<file path="src/rtl/sequencer_hs.sv">
// -----------------------------------------------------------------------------
// sequencer_hs
// Multicycle control FSM for the accumulator CPU. It decodes the IR opcode and
// drives the datapath/memory strobes. Every memory access (instruction fetch
// read, operand read, store write) waits on a mem_ready handshake. The wait has
// a bounded timeout that traps into an error state.
//
// Parameters
//   OP_W      opcode width (>= 4). Defined codes have their upper bits zero.
//   WAIT_MAX  wait cycles allowed per access before the ERR trap. With 0, ready
//             is required in the first access cycle.
//
// Ports
//   clock       in   rising-edge clock
//   n_reset     in   synchronous active-low reset; forces all outputs to 0
//   op          in   IR opcode field (stable from FLD onward)
//   z_flag      in   accumulator zero flag, consulted in DEC only
//   mem_ready   in   memory completes the current CS access this cycle
//   ACC_bus, PC_bus, MDR_bus, Addr_bus            out  bus drive enables
//   load_ACC, load_PC, load_IR, load_MAR, load_MDR  out  register loads
//   ALU_ACC, ALU_add, ALU_sub, ALU_xor, ALU_and, ALU_or  out  ALU select/op
//   INC_PC      out  PC increment select
//   CS, R_NW    out  memory chip select; R_NW 1 = read, 0 = write
//   instr_done  out  one-cycle pulse in the cycle before returning to FETCH
//   halted      out  high in HLT
//   mem_err     out  high in ERR
//
// All strobes are combinational decodes of state, op and z_flag.
// -----------------------------------------------------------------------------
module sequencer_hs #(
  parameter int OP_W     = 4,
  parameter int WAIT_MAX = 15
) (
  input  logic            clock,
  input  logic            n_reset,
  input  logic [OP_W-1:0] op,
  input  logic            z_flag,
  input  logic            mem_ready,
  output logic            ACC_bus,
  output logic            PC_bus,
  output logic            MDR_bus,
  output logic            Addr_bus,
  output logic            load_ACC,
  output logic            load_PC,
  output logic            load_IR,
  output logic            load_MAR,
  output logic            load_MDR,
  output logic            ALU_ACC,
  output logic            ALU_add,
  output logic            ALU_sub,
  output logic            ALU_xor,
  output logic            ALU_and,
  output logic            ALU_or,
  output logic            INC_PC,
  output logic            CS,
  output logic            R_NW,
  output logic            instr_done,
  output logic            halted,
  output logic            mem_err
);

  // The wait counter must be able to hold WAIT_MAX. It is at least one bit wide.
  localparam int CNT_W = (WAIT_MAX > 0) ? $clog2(WAIT_MAX + 1) : 1;
  localparam logic [CNT_W-1:0] WAIT_LIMIT = CNT_W'(WAIT_MAX);
  localparam logic [CNT_W-1:0] CNT_ZERO   = {CNT_W{1'b0}};
  localparam logic [CNT_W-1:0] CNT_ONE    = CNT_W'(1);

  // Opcodes are compared at full width, so junk in the upper bits is undefined.
  localparam logic [OP_W-1:0] OP_LOAD  = OP_W'(0);
  localparam logic [OP_W-1:0] OP_STORE = OP_W'(1);
  localparam logic [OP_W-1:0] OP_ADD   = OP_W'(2);
  localparam logic [OP_W-1:0] OP_SUB   = OP_W'(3);
  localparam logic [OP_W-1:0] OP_XOR   = OP_W'(4);
  localparam logic [OP_W-1:0] OP_BNE   = OP_W'(5);
  localparam logic [OP_W-1:0] OP_BEQ   = OP_W'(6);
  localparam logic [OP_W-1:0] OP_JMP   = OP_W'(7);
  localparam logic [OP_W-1:0] OP_AND   = OP_W'(8);
  localparam logic [OP_W-1:0] OP_OR    = OP_W'(9);
  localparam logic [OP_W-1:0] OP_HALT  = OP_W'(15);

  typedef enum logic [3:0] {
    S_FETCH = 4'd0,
    S_FRD   = 4'd1,
    S_FLD   = 4'd2,
    S_DEC   = 4'd3,
    S_STM   = 4'd4,
    S_SWR   = 4'd5,
    S_ROP   = 4'd6,
    S_EXL   = 4'd7,
    S_EXA   = 4'd8,
    S_EXB   = 4'd9,
    S_HLT   = 4'd10,
    S_ERR   = 4'd11
  } state_t;

  state_t           state_q, state_d;
  logic [CNT_W-1:0] wait_cnt_q, wait_cnt_d;

  logic is_alu_s;
  logic is_branch_s;
  logic branch_taken_s;
  logic wait_timeout_s;

  // Opcode class decode shared by DEC and ROP.
  always_comb begin
    is_alu_s    = 1'b0;
    is_branch_s = 1'b0;
    case (op)
      OP_ADD, OP_SUB, OP_XOR, OP_AND, OP_OR: is_alu_s    = 1'b1;
      OP_BNE, OP_BEQ:                        is_branch_s = 1'b1;
      default:                               is_alu_s    = 1'b0;
    endcase
    branch_taken_s = ((op == OP_BNE) && !z_flag) || ((op == OP_BEQ) && z_flag);
    // The counter never exceeds the limit, so equality is the timeout point.
    wait_timeout_s = (wait_cnt_q == WAIT_LIMIT);
  end

  // Next-state, wait counter and strobe decode. While reset is asserted, all
  // strobes keep their zero defaults.
  always_comb begin
    state_d    = state_q;
    wait_cnt_d = CNT_ZERO;   // cleared on every exit from a memory state
    ACC_bus    = 1'b0;
    PC_bus     = 1'b0;
    MDR_bus    = 1'b0;
    Addr_bus   = 1'b0;
    load_ACC   = 1'b0;
    load_PC    = 1'b0;
    load_IR    = 1'b0;
    load_MAR   = 1'b0;
    load_MDR   = 1'b0;
    ALU_ACC    = 1'b0;
    ALU_add    = 1'b0;
    ALU_sub    = 1'b0;
    ALU_xor    = 1'b0;
    ALU_and    = 1'b0;
    ALU_or     = 1'b0;
    INC_PC     = 1'b0;
    CS         = 1'b0;
    R_NW       = 1'b0;
    instr_done = 1'b0;
    halted     = 1'b0;
    mem_err    = 1'b0;

    if (n_reset) begin
      case (state_q)
        S_FETCH: begin
          PC_bus   = 1'b1;
          load_MAR = 1'b1;
          INC_PC   = 1'b1;
          load_PC  = 1'b1;
          state_d  = S_FRD;
        end

        S_FRD: begin
          CS   = 1'b1;
          R_NW = 1'b1;
          if (mem_ready) begin
            state_d = S_FLD;
          end else if (wait_timeout_s) begin
            state_d = S_ERR;
          end else begin
            wait_cnt_d = wait_cnt_q + CNT_ONE;
          end
        end

        S_FLD: begin
          MDR_bus = 1'b1;
          load_IR = 1'b1;
          state_d = S_DEC;
        end

        S_DEC: begin
          case (op)
            OP_HALT: begin
              state_d = S_HLT;
            end
            OP_JMP: begin
              // Direct jump: the address field goes straight into the PC.
              Addr_bus   = 1'b1;
              load_PC    = 1'b1;
              instr_done = 1'b1;
              state_d    = S_FETCH;
            end
            default: begin
              Addr_bus = 1'b1;
              load_MAR = 1'b1;
              if (op == OP_STORE) begin
                state_d = S_STM;
              end else if ((op == OP_LOAD) || is_alu_s || branch_taken_s) begin
                state_d = S_ROP;
              end else begin
                // Branch not taken or undefined opcode: retire as a NOP.
                instr_done = 1'b1;
                state_d    = S_FETCH;
              end
            end
          endcase
        end

        S_STM: begin
          ACC_bus  = 1'b1;
          load_MDR = 1'b1;
          state_d  = S_SWR;
        end

        S_SWR: begin
          CS = 1'b1;
          if (mem_ready) begin
            instr_done = 1'b1;
            state_d    = S_FETCH;
          end else if (wait_timeout_s) begin
            state_d = S_ERR;
          end else begin
            wait_cnt_d = wait_cnt_q + CNT_ONE;
          end
        end

        S_ROP: begin
          CS   = 1'b1;
          R_NW = 1'b1;
          if (mem_ready) begin
            if (op == OP_LOAD) begin
              state_d = S_EXL;
            end else if (is_branch_s) begin
              state_d = S_EXB;
            end else if (is_alu_s) begin
              state_d = S_EXA;
            end else begin
              // The IR changed under an operand read; trap instead of guessing.
              state_d = S_ERR;
            end
          end else if (wait_timeout_s) begin
            state_d = S_ERR;
          end else begin
            wait_cnt_d = wait_cnt_q + CNT_ONE;
          end
        end

        S_EXL: begin
          MDR_bus    = 1'b1;
          load_ACC   = 1'b1;
          instr_done = 1'b1;
          state_d    = S_FETCH;
        end

        S_EXA: begin
          MDR_bus    = 1'b1;
          ALU_ACC    = 1'b1;
          load_ACC   = 1'b1;
          instr_done = 1'b1;
          state_d    = S_FETCH;
          case (op)
            OP_ADD:  ALU_add = 1'b1;
            OP_SUB:  ALU_sub = 1'b1;
            OP_XOR:  ALU_xor = 1'b1;
            OP_AND:  ALU_and = 1'b1;
            OP_OR:   ALU_or  = 1'b1;
            default: ALU_add = 1'b0;
          endcase
        end

        S_EXB: begin
          // Indirect branch: the operand read from memory is the new PC.
          MDR_bus    = 1'b1;
          load_PC    = 1'b1;
          instr_done = 1'b1;
          state_d    = S_FETCH;
        end

        S_HLT: begin
          halted  = 1'b1;
          state_d = S_HLT;
        end

        S_ERR: begin
          mem_err = 1'b1;
          state_d = S_ERR;
        end

        default: begin
          // Unused encodings fall into the error trap.
          state_d = S_ERR;
        end
      endcase
    end else begin
      state_d = S_FETCH;
    end
  end

  // State and wait-counter registers with synchronous active-low reset.
  always_ff @(posedge clock) begin
    if (!n_reset) begin
      state_q    <= S_FETCH;
      wait_cnt_q <= CNT_ZERO;
    end else begin
      state_q    <= state_d;
      wait_cnt_q <= wait_cnt_d;
    end
  end

endmodule
</file>
<file path="config.mk">
export PLATFORM = ihp-sg13g2
export DESIGN_NAME = sequencer_hs
export DESIGN_NICKNAME = d
export VERILOG_FILES = /design/src/rtl/sequencer_hs.sv
export SDC_FILE = /design/constraint.sdc
export NUM_CORES = 1
export LEC_CHECK = 0
export ABC_AREA = 1
export BUFFER_PORTS_ARGS = -buffer_cell sg13g2_buf_2
export CAP_MARGIN = 20
export CORE_AREA = 30 30 93 96
export DETAILED_ROUTE_END_ITERATION = 8
export DIE_AREA = 0 0 123 126
export HOLD_SLACK_MARGIN = 0.02
export PLACE_DENSITY_LB_ADDON = 0.3
export SETUP_SLACK_MARGIN = 0.15
export SLEW_MARGIN = 20
export SYNTH_ARGS = -nofsm -noshare
export SYNTH_HDL_FRONTEND = slang
export SYNTH_SLANG_ARGS = --single-unit
</file>
<file path="constraint.sdc">
create_clock -name clock -period 1.1 [get_ports clock]
set_input_delay 0.22 -clock clock [delete_from_list [all_inputs] [get_ports clock]]
set_output_delay 0.22 -clock clock [all_outputs]
set_load 0.02 [all_outputs]
</file>
==> results of run 1 <==
-- worst max-delay path by stage --
stage	slack, ps	end	from
floorplan	80	instr_done	state_q[0]
global placement	-20	instr_done	op[2]
detailed placement	-70	instr_done	op[2]
CTS	-30	instr_done	state_q[3]
global route	-230	state_q[1]	state_q[1]
finish	-150	state_q[1]	state_q[0]
-- what timing repair did --
item	in CTS	in global routing
endpoints found under the setup margin	26	29
resized for setup	48	20
setup buffers	47	13
pin swaps	21	21
-- synthesized netlist by cell type --
| cell | number |
|---|---|
| o21ai_1 | 3 |
| inv_1 | 14 |
| nor2_2 | 8 |
| inv_4 | 1 |
| nand3_1 | 12 |
| nor2b_1 | 4 |
| buf_1 | 2 |
| nand2b_2 | 1 |
| inv_2 | 3 |
| dfrbpq_1 | 8 |
| nor3_1 | 7 |
| tiehi | 1 |
| nor3_2 | 2 |
| a21oi_1 | 6 |
| nand2b_1 | 4 |
| a21oi_2 | 1 |
| nand2_2 | 5 |
| nor2_1 | 30 |
| and2_1 | 1 |
| nor2b_2 | 2 |
| a22oi_1 | 1 |
| nand2_1 | 27 |
-- cell families after synthesis --
family          after synthesis  synth area share
flops                         8             0.259
buf+inv                      20            0.0816
compound gates               11            0.0708
other cells                   1           0.00480
simple gates                103             0.583
-- where the power goes --
| part | switching, mW | internal [mW] |
|---|---|---|
| logic | 0.185 | 0.161 |
| clock network | 0.0645 | 0.0641 |
| registers | 0.0105 | 0.411 |
-- layout make-up --
cell class | count | area share
Tie cell | 8 | 0.0202
Clock buffer | 4 | 0.0120
Multi-Input combinational cell | 114 | 0.403
Timing Repair Buffer | 110 | 0.380
Sequential cell | 8 | 0.139
Inverter | 18 | 0.0455
-- stage by stage --
stage	cells	hold WS, ps
5_1_grt	262	310
2_1_floorplan	150	256
3_3_place_gp	198	268
4_1_cts	249	283
6_report	262	296
3_5_place_dp	198	280
-- registers in the layout (all words and copies together), names as in the netlist --
register and count:
state_q 4, wait_cnt_q 4
-- critical path, delay by kind of cell, from the launching register on --
family                 cells  cell delay [ps]
AO/OA/AOI/OAI              1               60
AND/OR/NAND/NOR            5              370
buffers and inverters      7              490
flip-flops                 1              200
-- metal layers --
metal / GRT usage / vias up
Metal1: - / 681
Metal2: 0.132 / 621
Metal3: 0.0612 / 119
Metal4: 0.00299 / 0
Metal5: 0 / -
-- layout by cell type (no fill, tap or decap), drive strengths merged --
master / instances
a21oi: 7
a22oi: 1
and2: 1
buf: 114
dfrbpq: 8
inv: 18
nand2: 32
nand2b: 5
nand3: 12
nor2: 38
nor2b: 6
nor3: 9
o21ai: 3
tiehi: 8
==> metrics.md, run 1 <==
| Metric | Value |
|---|---|
| Worst-path fanout max | `4` |
| DR top layer | `Metal4` |
| Fin area | `0.00287 mm^2` |
| GRT Residual Overflow | `0` |
| N_diodes | `0` |
| Slew Viols, Final | `0` |
| Setup TNS | `-1610 ps` |
| Gr usage total | `0.0467` |
| Final core occ | `0.716` |
| WP data arrival | `1280 ps` |
| Max VDD drop | `3.58 mV` |
| Worst-case clock buffer depth | `2` |
| Largest net degree at the start of global routing | `8` |
| Register-to-Register Path Depth | `13` |
| Via/cell ratio | `5.42` |
| Number of synthesized register bits | `8` |
| 1st-pass router iterations | `4` |
| Slew margin rel. | `0.936` |
| IO buf count | `28` |
| Placeable Area | `0.00401 mm^2` |
| Placement Rows | `17` |
| H-Tree Depth | `1` |
| Critical Path RT | `1120 ps` |
| CTS root buffer | `buf_2` |
| Final wirelength | `5820 um` |
| WL/cell | `22.2 um` |
| CTS tree | `built` |
| Area after DPL | `0.00201 mm^2` |
| I/O pin count | `29` |
| Metal3 WL | `2050 um` |
| Storage cell area | `399 um^2` |
| P per Cell Area | `312 mW/mm^2` |
| Worst hold path stage count | `1` |
| Initial Util | `0.377` |
| Routed vias | `1421` |
| Worst stage delay on the critical path | `200 ps` |
| Failing checks | `setup timing` |
| Design Power | `896 uW` |
| Yosys Warn Count | `1` |
| Hold crit path type | `reg2reg` |
| Initial antenna violation count | `0` |
| Pins over their fanout limit | `0` |
| Antenna-violating nets left | `0` |
| Fraction of layout cells with a size suffix above 1 | `0.466` |
| Final worst slack | `-155 ps` |
| DRC | `0` |
| First DRT Iteration DRCs | `156` |
| Top cells by area, synth | `dfrbpq_1, nor2_1, nand2_1, nand3_1, nor2_2` |
| Slew @ Worst Pin | `160 ps` |
| Area of the multi-input gates | `0.00116 mm^2` |
| R2r setup slk | `-150 ps` |
| Max_cap viols | `0` |
| Status | `complete, but fails checks` |
| Final #Nets | `271` |
| DP Wirelength | `3430 um` |
| Worst skew pair latency | `160 ps` |
| CTS buffer count | `3` |
| Synth Area per Inst | `10.6 um^2` |
| Yosys top cell by area | `dfrbpq_1` |
| Crit end category | `flip-flop` |
| Cells along the critical path | `buf_2 -> inv_2 -> nand2_2 -> buf_1 -> buf_1 -> buf_1 -> buf_1 -> buf_1 -> nor2_1 -> a21oi_1 -> nand3_1 -> nor2_1 -> nor2b_1` |
| Pleak | `99.8 nW` |
| F_max | `797 MHz` |
| Yosys top cell area share | `0.259` |
| Clock slew at reported path FFs | `50 ps` |
| Die Span Y | `126 um` |
| First-pass GRT wire length | `8420 um` |
| Min-delay src | `wait_cnt_q[0]` |
| FILL cells | `183` |
| Tapcells | `0` |
| Hold Crit Endpoint | `wait_cnt_q[0]` |
| Metal4 WL post-DR | `711 um` |
| Mapped Area | `0.00151 mm^2` |
| Worst R2R Start | `state_q[0]` |
| R2R Path End | `state_q[1]` |
| Post-Synthesis Cells | `143` |
| RSZ-0062 raised after global routing | `true` |
| Minimum clock period | `1250 ps` |
| Metal2 Wirelength | `3060 um` |
| Die width | `123 um` |
| Startpoint Class | `flip-flop` |
| Hold_buf cts | `0` |
| Synth-to-Final Area Change | `89.9%` |
| Final Setup Violations | `27` |
| CP Class | `reg2reg` |
| Pre-CTS WS | `-68.3 ps` |
| Register area share after synthesis | `0.259` |
| Clk sink count | `8` |
| Routability congestion estimate | `0.517` |
| Post-Route Skew | `6.36 ps` |
| Critical Path Most Common Cell | `buf_1` |
| Worst path slowest cell | `dfrbpq_2` |
| Tcrit/Tclk final | `1.14` |
| Die Area | `0.0155 mm^2` |
| Fin. Hold Viols | `0` |
| Vias in the first global route | `1320` |
| Synth unique cells | `22` |
Note: power is estimated with default switching activity, not from simulation.
==> inputs of run 2 (changes only) <==
--- a/config.mk
+++ b/config.mk
@@ -13,7 +13,7 @@
 export DIE_AREA = 0 0 123 126
 export HOLD_SLACK_MARGIN = 0.02
 export PLACE_DENSITY_LB_ADDON = 0.3
-export SETUP_SLACK_MARGIN = 0.15
+export SETUP_SLACK_MARGIN = 0.2
 export SLEW_MARGIN = 20
 export SYNTH_ARGS = -nofsm -noshare
 export SYNTH_HDL_FRONTEND = slang
==> run 2 against run 1 <==
Net effect:
- die area unchanged
- core utilization decreased by 1.3 points
- fmax increased by 6.9%
- largest cell class unchanged
- worst hold slack got worse by 25 ps
- combinational power decreased by 5%
- routed wire length decreased by 6.2%
- highest routed layer unchanged
- the flow still finishes with violations (setup timing)
- final area decreased by 1.8%
- register-to-register slack improved by 110 ps
==> metrics.md, run 2 (synthesized netlist as in run 1, its figures left out) <==
| Metric | Value |
|---|---|
| Status | `complete, but fails checks` |
| Failing checks | `setup timing` |
| Final worst slack | `-73.2 ps (+81.3 ps)` |
| Routability congestion estimate | `0.522 (+0.93%)` |
| DRC | `0 (unchanged)` |
| Placeable Area | `0.00401 mm^2 (unchanged)` |
| Clock slew at reported path FFs | `60 ps (about the same)` |
| First DRT Iteration DRCs | `73 (-53%)` |
| GRT Residual Overflow | `0 (unchanged)` |
| P per Cell Area | `312 mW/mm^2 (about the same)` |
| Placement Rows | `17 (unchanged)` |
| Worst path slowest cell | `dfrbpq_2` |
| Crit end category | `output pin` |
| N_diodes | `0 (unchanged)` |
| Power share of the combinational group | `0.373 (-0.014)` |
| H-Tree Depth | `1 (unchanged)` |
| Tcrit/Tclk final | `1.07 (-0.0739)` |
| Largest net degree at the start of global routing | `8 (unchanged)` |
| CTS buffer count | `3 (unchanged)` |
| Internal power | `628 uW (-1.2%)` |
| Tapcells | `0 (unchanged)` |
| Startpoint Class | `flip-flop` |
| Pleak | `99.9 nW (about the same)` |
| Routed vias | `1358 (-4.4%)` |
| Max VDD drop | `2.26 mV (-37%)` |
| Hold crit path type | `in2reg` |
| Most common cell after layout, fill and taps aside | `buf_1` |
| Die width | `123 um (unchanged)` |
| F_max | `852 MHz (+6.9%)` |
| Post-Route Skew | `7.89 ps (+1.53 ps)` |
| Fraction of layout cells with a size suffix above 1 | `0.466 (+0.000487)` |
| RSZ-0062 raised after global routing | `true` |
| Area of the multi-input gates | `0.00117 mm^2 (+1.3%)` |
| Reg power frac | `0.478 (+0.008)` |
| CTS root buffer | `buf_2` |
| Gr usage total | `0.0428 (-0.00393)` |
| Slew Viols, Final | `0 (unchanged)` |
| FILL cells | `204 (+11%)` |
| Via/cell ratio | `5.41 (-0.25%)` |
| Worst-case clock buffer depth | `2 (unchanged)` |
| Most frequent cells in the layout | `buf_1, nor2_2, buf_2` |
| P_sw | `253 uW (-2.9%)` |
| Slew margin rel. | `0.925 (-0.0115)` |
| Synth-to-Final Area Change | `86.6%` |
| Cells along the critical path | `inv_4 -> nand2_2 -> inv_1 -> nand3_1 -> nand2_2 -> nor2_2 -> nand3_1 -> buf_2` |
| Vias in the first global route | `1236 (-6.4%)` |
| CTS tree | `built` |
| Die Span Y | `126 um (unchanged)` |
| IO buf count | `28 (unchanged)` |
| Storage cell area | `399 um^2 (unchanged)` |
| Final wirelength | `5460 um (-6.2%)` |
| Pins over their fanout limit | `0 (unchanged)` |
| Minimum clock period | `1170 ps (-81.3 ps)` |
| Initial Util | `0.377 (unchanged)` |
| Die Area | `0.0155 mm^2 (unchanged)` |
| I/O pin count | `29 (unchanged)` |
| Worst skew pair latency | `160 ps (about the same)` |
| Setup TNS | `-731 ps (+882 ps)` |
| WL/cell | `21.8 um (-2.0%)` |
| Fin. Hold Viols | `0 (unchanged)` |
| Hold_buf cts | `0 (unchanged)` |
| Design Power | `881 uW (-1.7%)` |
| Clk sink count | `8 (unchanged)` |
| Initial antenna violation count | `0 (unchanged)` |
| Sw Ratio | `0.287 (-0.00360)` |
| 1st-pass router iterations | `4 (unchanged)` |
| Critical Path RT | `880 ps (-240 ps)` |
| Clock power frac | `0.149 (+0.006)` |
| Worst stage delay on the critical path | `220 ps (+20 ps)` |
| Slew @ Worst Pin | `189 ps (+28.8 ps)` |
| Max_cap viols | `0 (unchanged)` |
| Final Setup Violations | `24 (-11%)` |
| WP data arrival | `950 ps (-330 ps)` |
| Largest regs | `state_q: 4 flops, wait_cnt_q: 4 flops` |
| Worst-path fanout max | `4 (unchanged)` |
| Antenna-violating nets left | `0 (unchanged)` |
| DP Wirelength | `3350 um (-2.4%)` |
| CP Class | `reg2out` |
| Final #Nets | `260 (-4.1%)` |
| First-pass GRT wire length | `7770 um (-7.8%)` |
==> run 2: cell count changes in the layout (fill, tap and decap cells not counted), moves of 2 or more <==
cell and delta:
buf_2 -8, nor2_1 -3, nor2_2 +3, inv_2 -2
buf_1 -2
==> run 2: worst max-delay path, delay by kind of cell (launching register included) <==
family,cells,cell delay [ps]
and+or+nand+nor,5,360
buffers and inverters,3,210
DFF,1,220
==> run 2: area by class of cell <==
type	count	share of cell area
repair buffers	99	0.358
inverters	18	0.0515
tie cells	8	0.0206
clock buffers	4	0.0122
flip-flops and latches	8	0.142
multi-input cells	114	0.416
==> run 2: stage by stage <==
| step | setup WS, ps | hold WS, ps | instances | instance area, um^2 | util |
|---|---|---|---|---|---|
| detailed placement | -62.5 | 292 | 199 | 2030 | 0.505 |
| floorplan | 109 | 256 | 150 | 1620 | - |
| CTS | -42.2 | 260 | 241 | 2580 | 0.643 |
| global placement | -13.3 | 270 | 199 | 2030 | 0.505 |
| global route | -144 | 259 | 251 | 2820 | 0.703 |
| finish | -73.2 | 271 | 251 | 2820 | 0.703 |
==> run 2: power groups by stage <==
stage | clock [mW] | sequential, mW | combinational, mW
after floorplan | 0 | 0.426 | 0.127
after global placement | 0 | 0.429 | 0.200
after detailed placement | 0 | 0.429 | 0.203
after CTS | 0.131 | 0.421 | 0.289
after global routing | 0.148 | 0.421 | 0.354
final | 0.132 | 0.421 | 0.328
==> run 2: path summary, 6_finish.rpt <==
path / from / endpoint / cells after the start / slack, ps
worst max-delay path: state_q[3] / instr_done / 8 / -70
worst min-delay path: n_reset / state_q[1] / 2 / 270
worst max register to register: state_q[3] / state_q[3] / 11 / -40
worst min register to register: wait_cnt_q[0] / wait_cnt_q[0] / 1 / 310
==> run 2: routing by layer <==
| metal | up-vias | GRT usage | wire, um |
|---|---|---|---|
| Metal1 | 661 | - | - |
| Metal2 | 610 | 0.120 | 2960 |
| Metal3 | 87 | 0.0579 | 1970 |
| Metal4 | 0 | 0.00179 | 537 |
| Metal5 | - | 0 | 0 |
==> run 2: timing repair <==
item,4_1_cts,5_1_grt
pin swaps,17,19
setup endpoints to repair,29,29
resized for setup,38,27
setup buffers,38,10
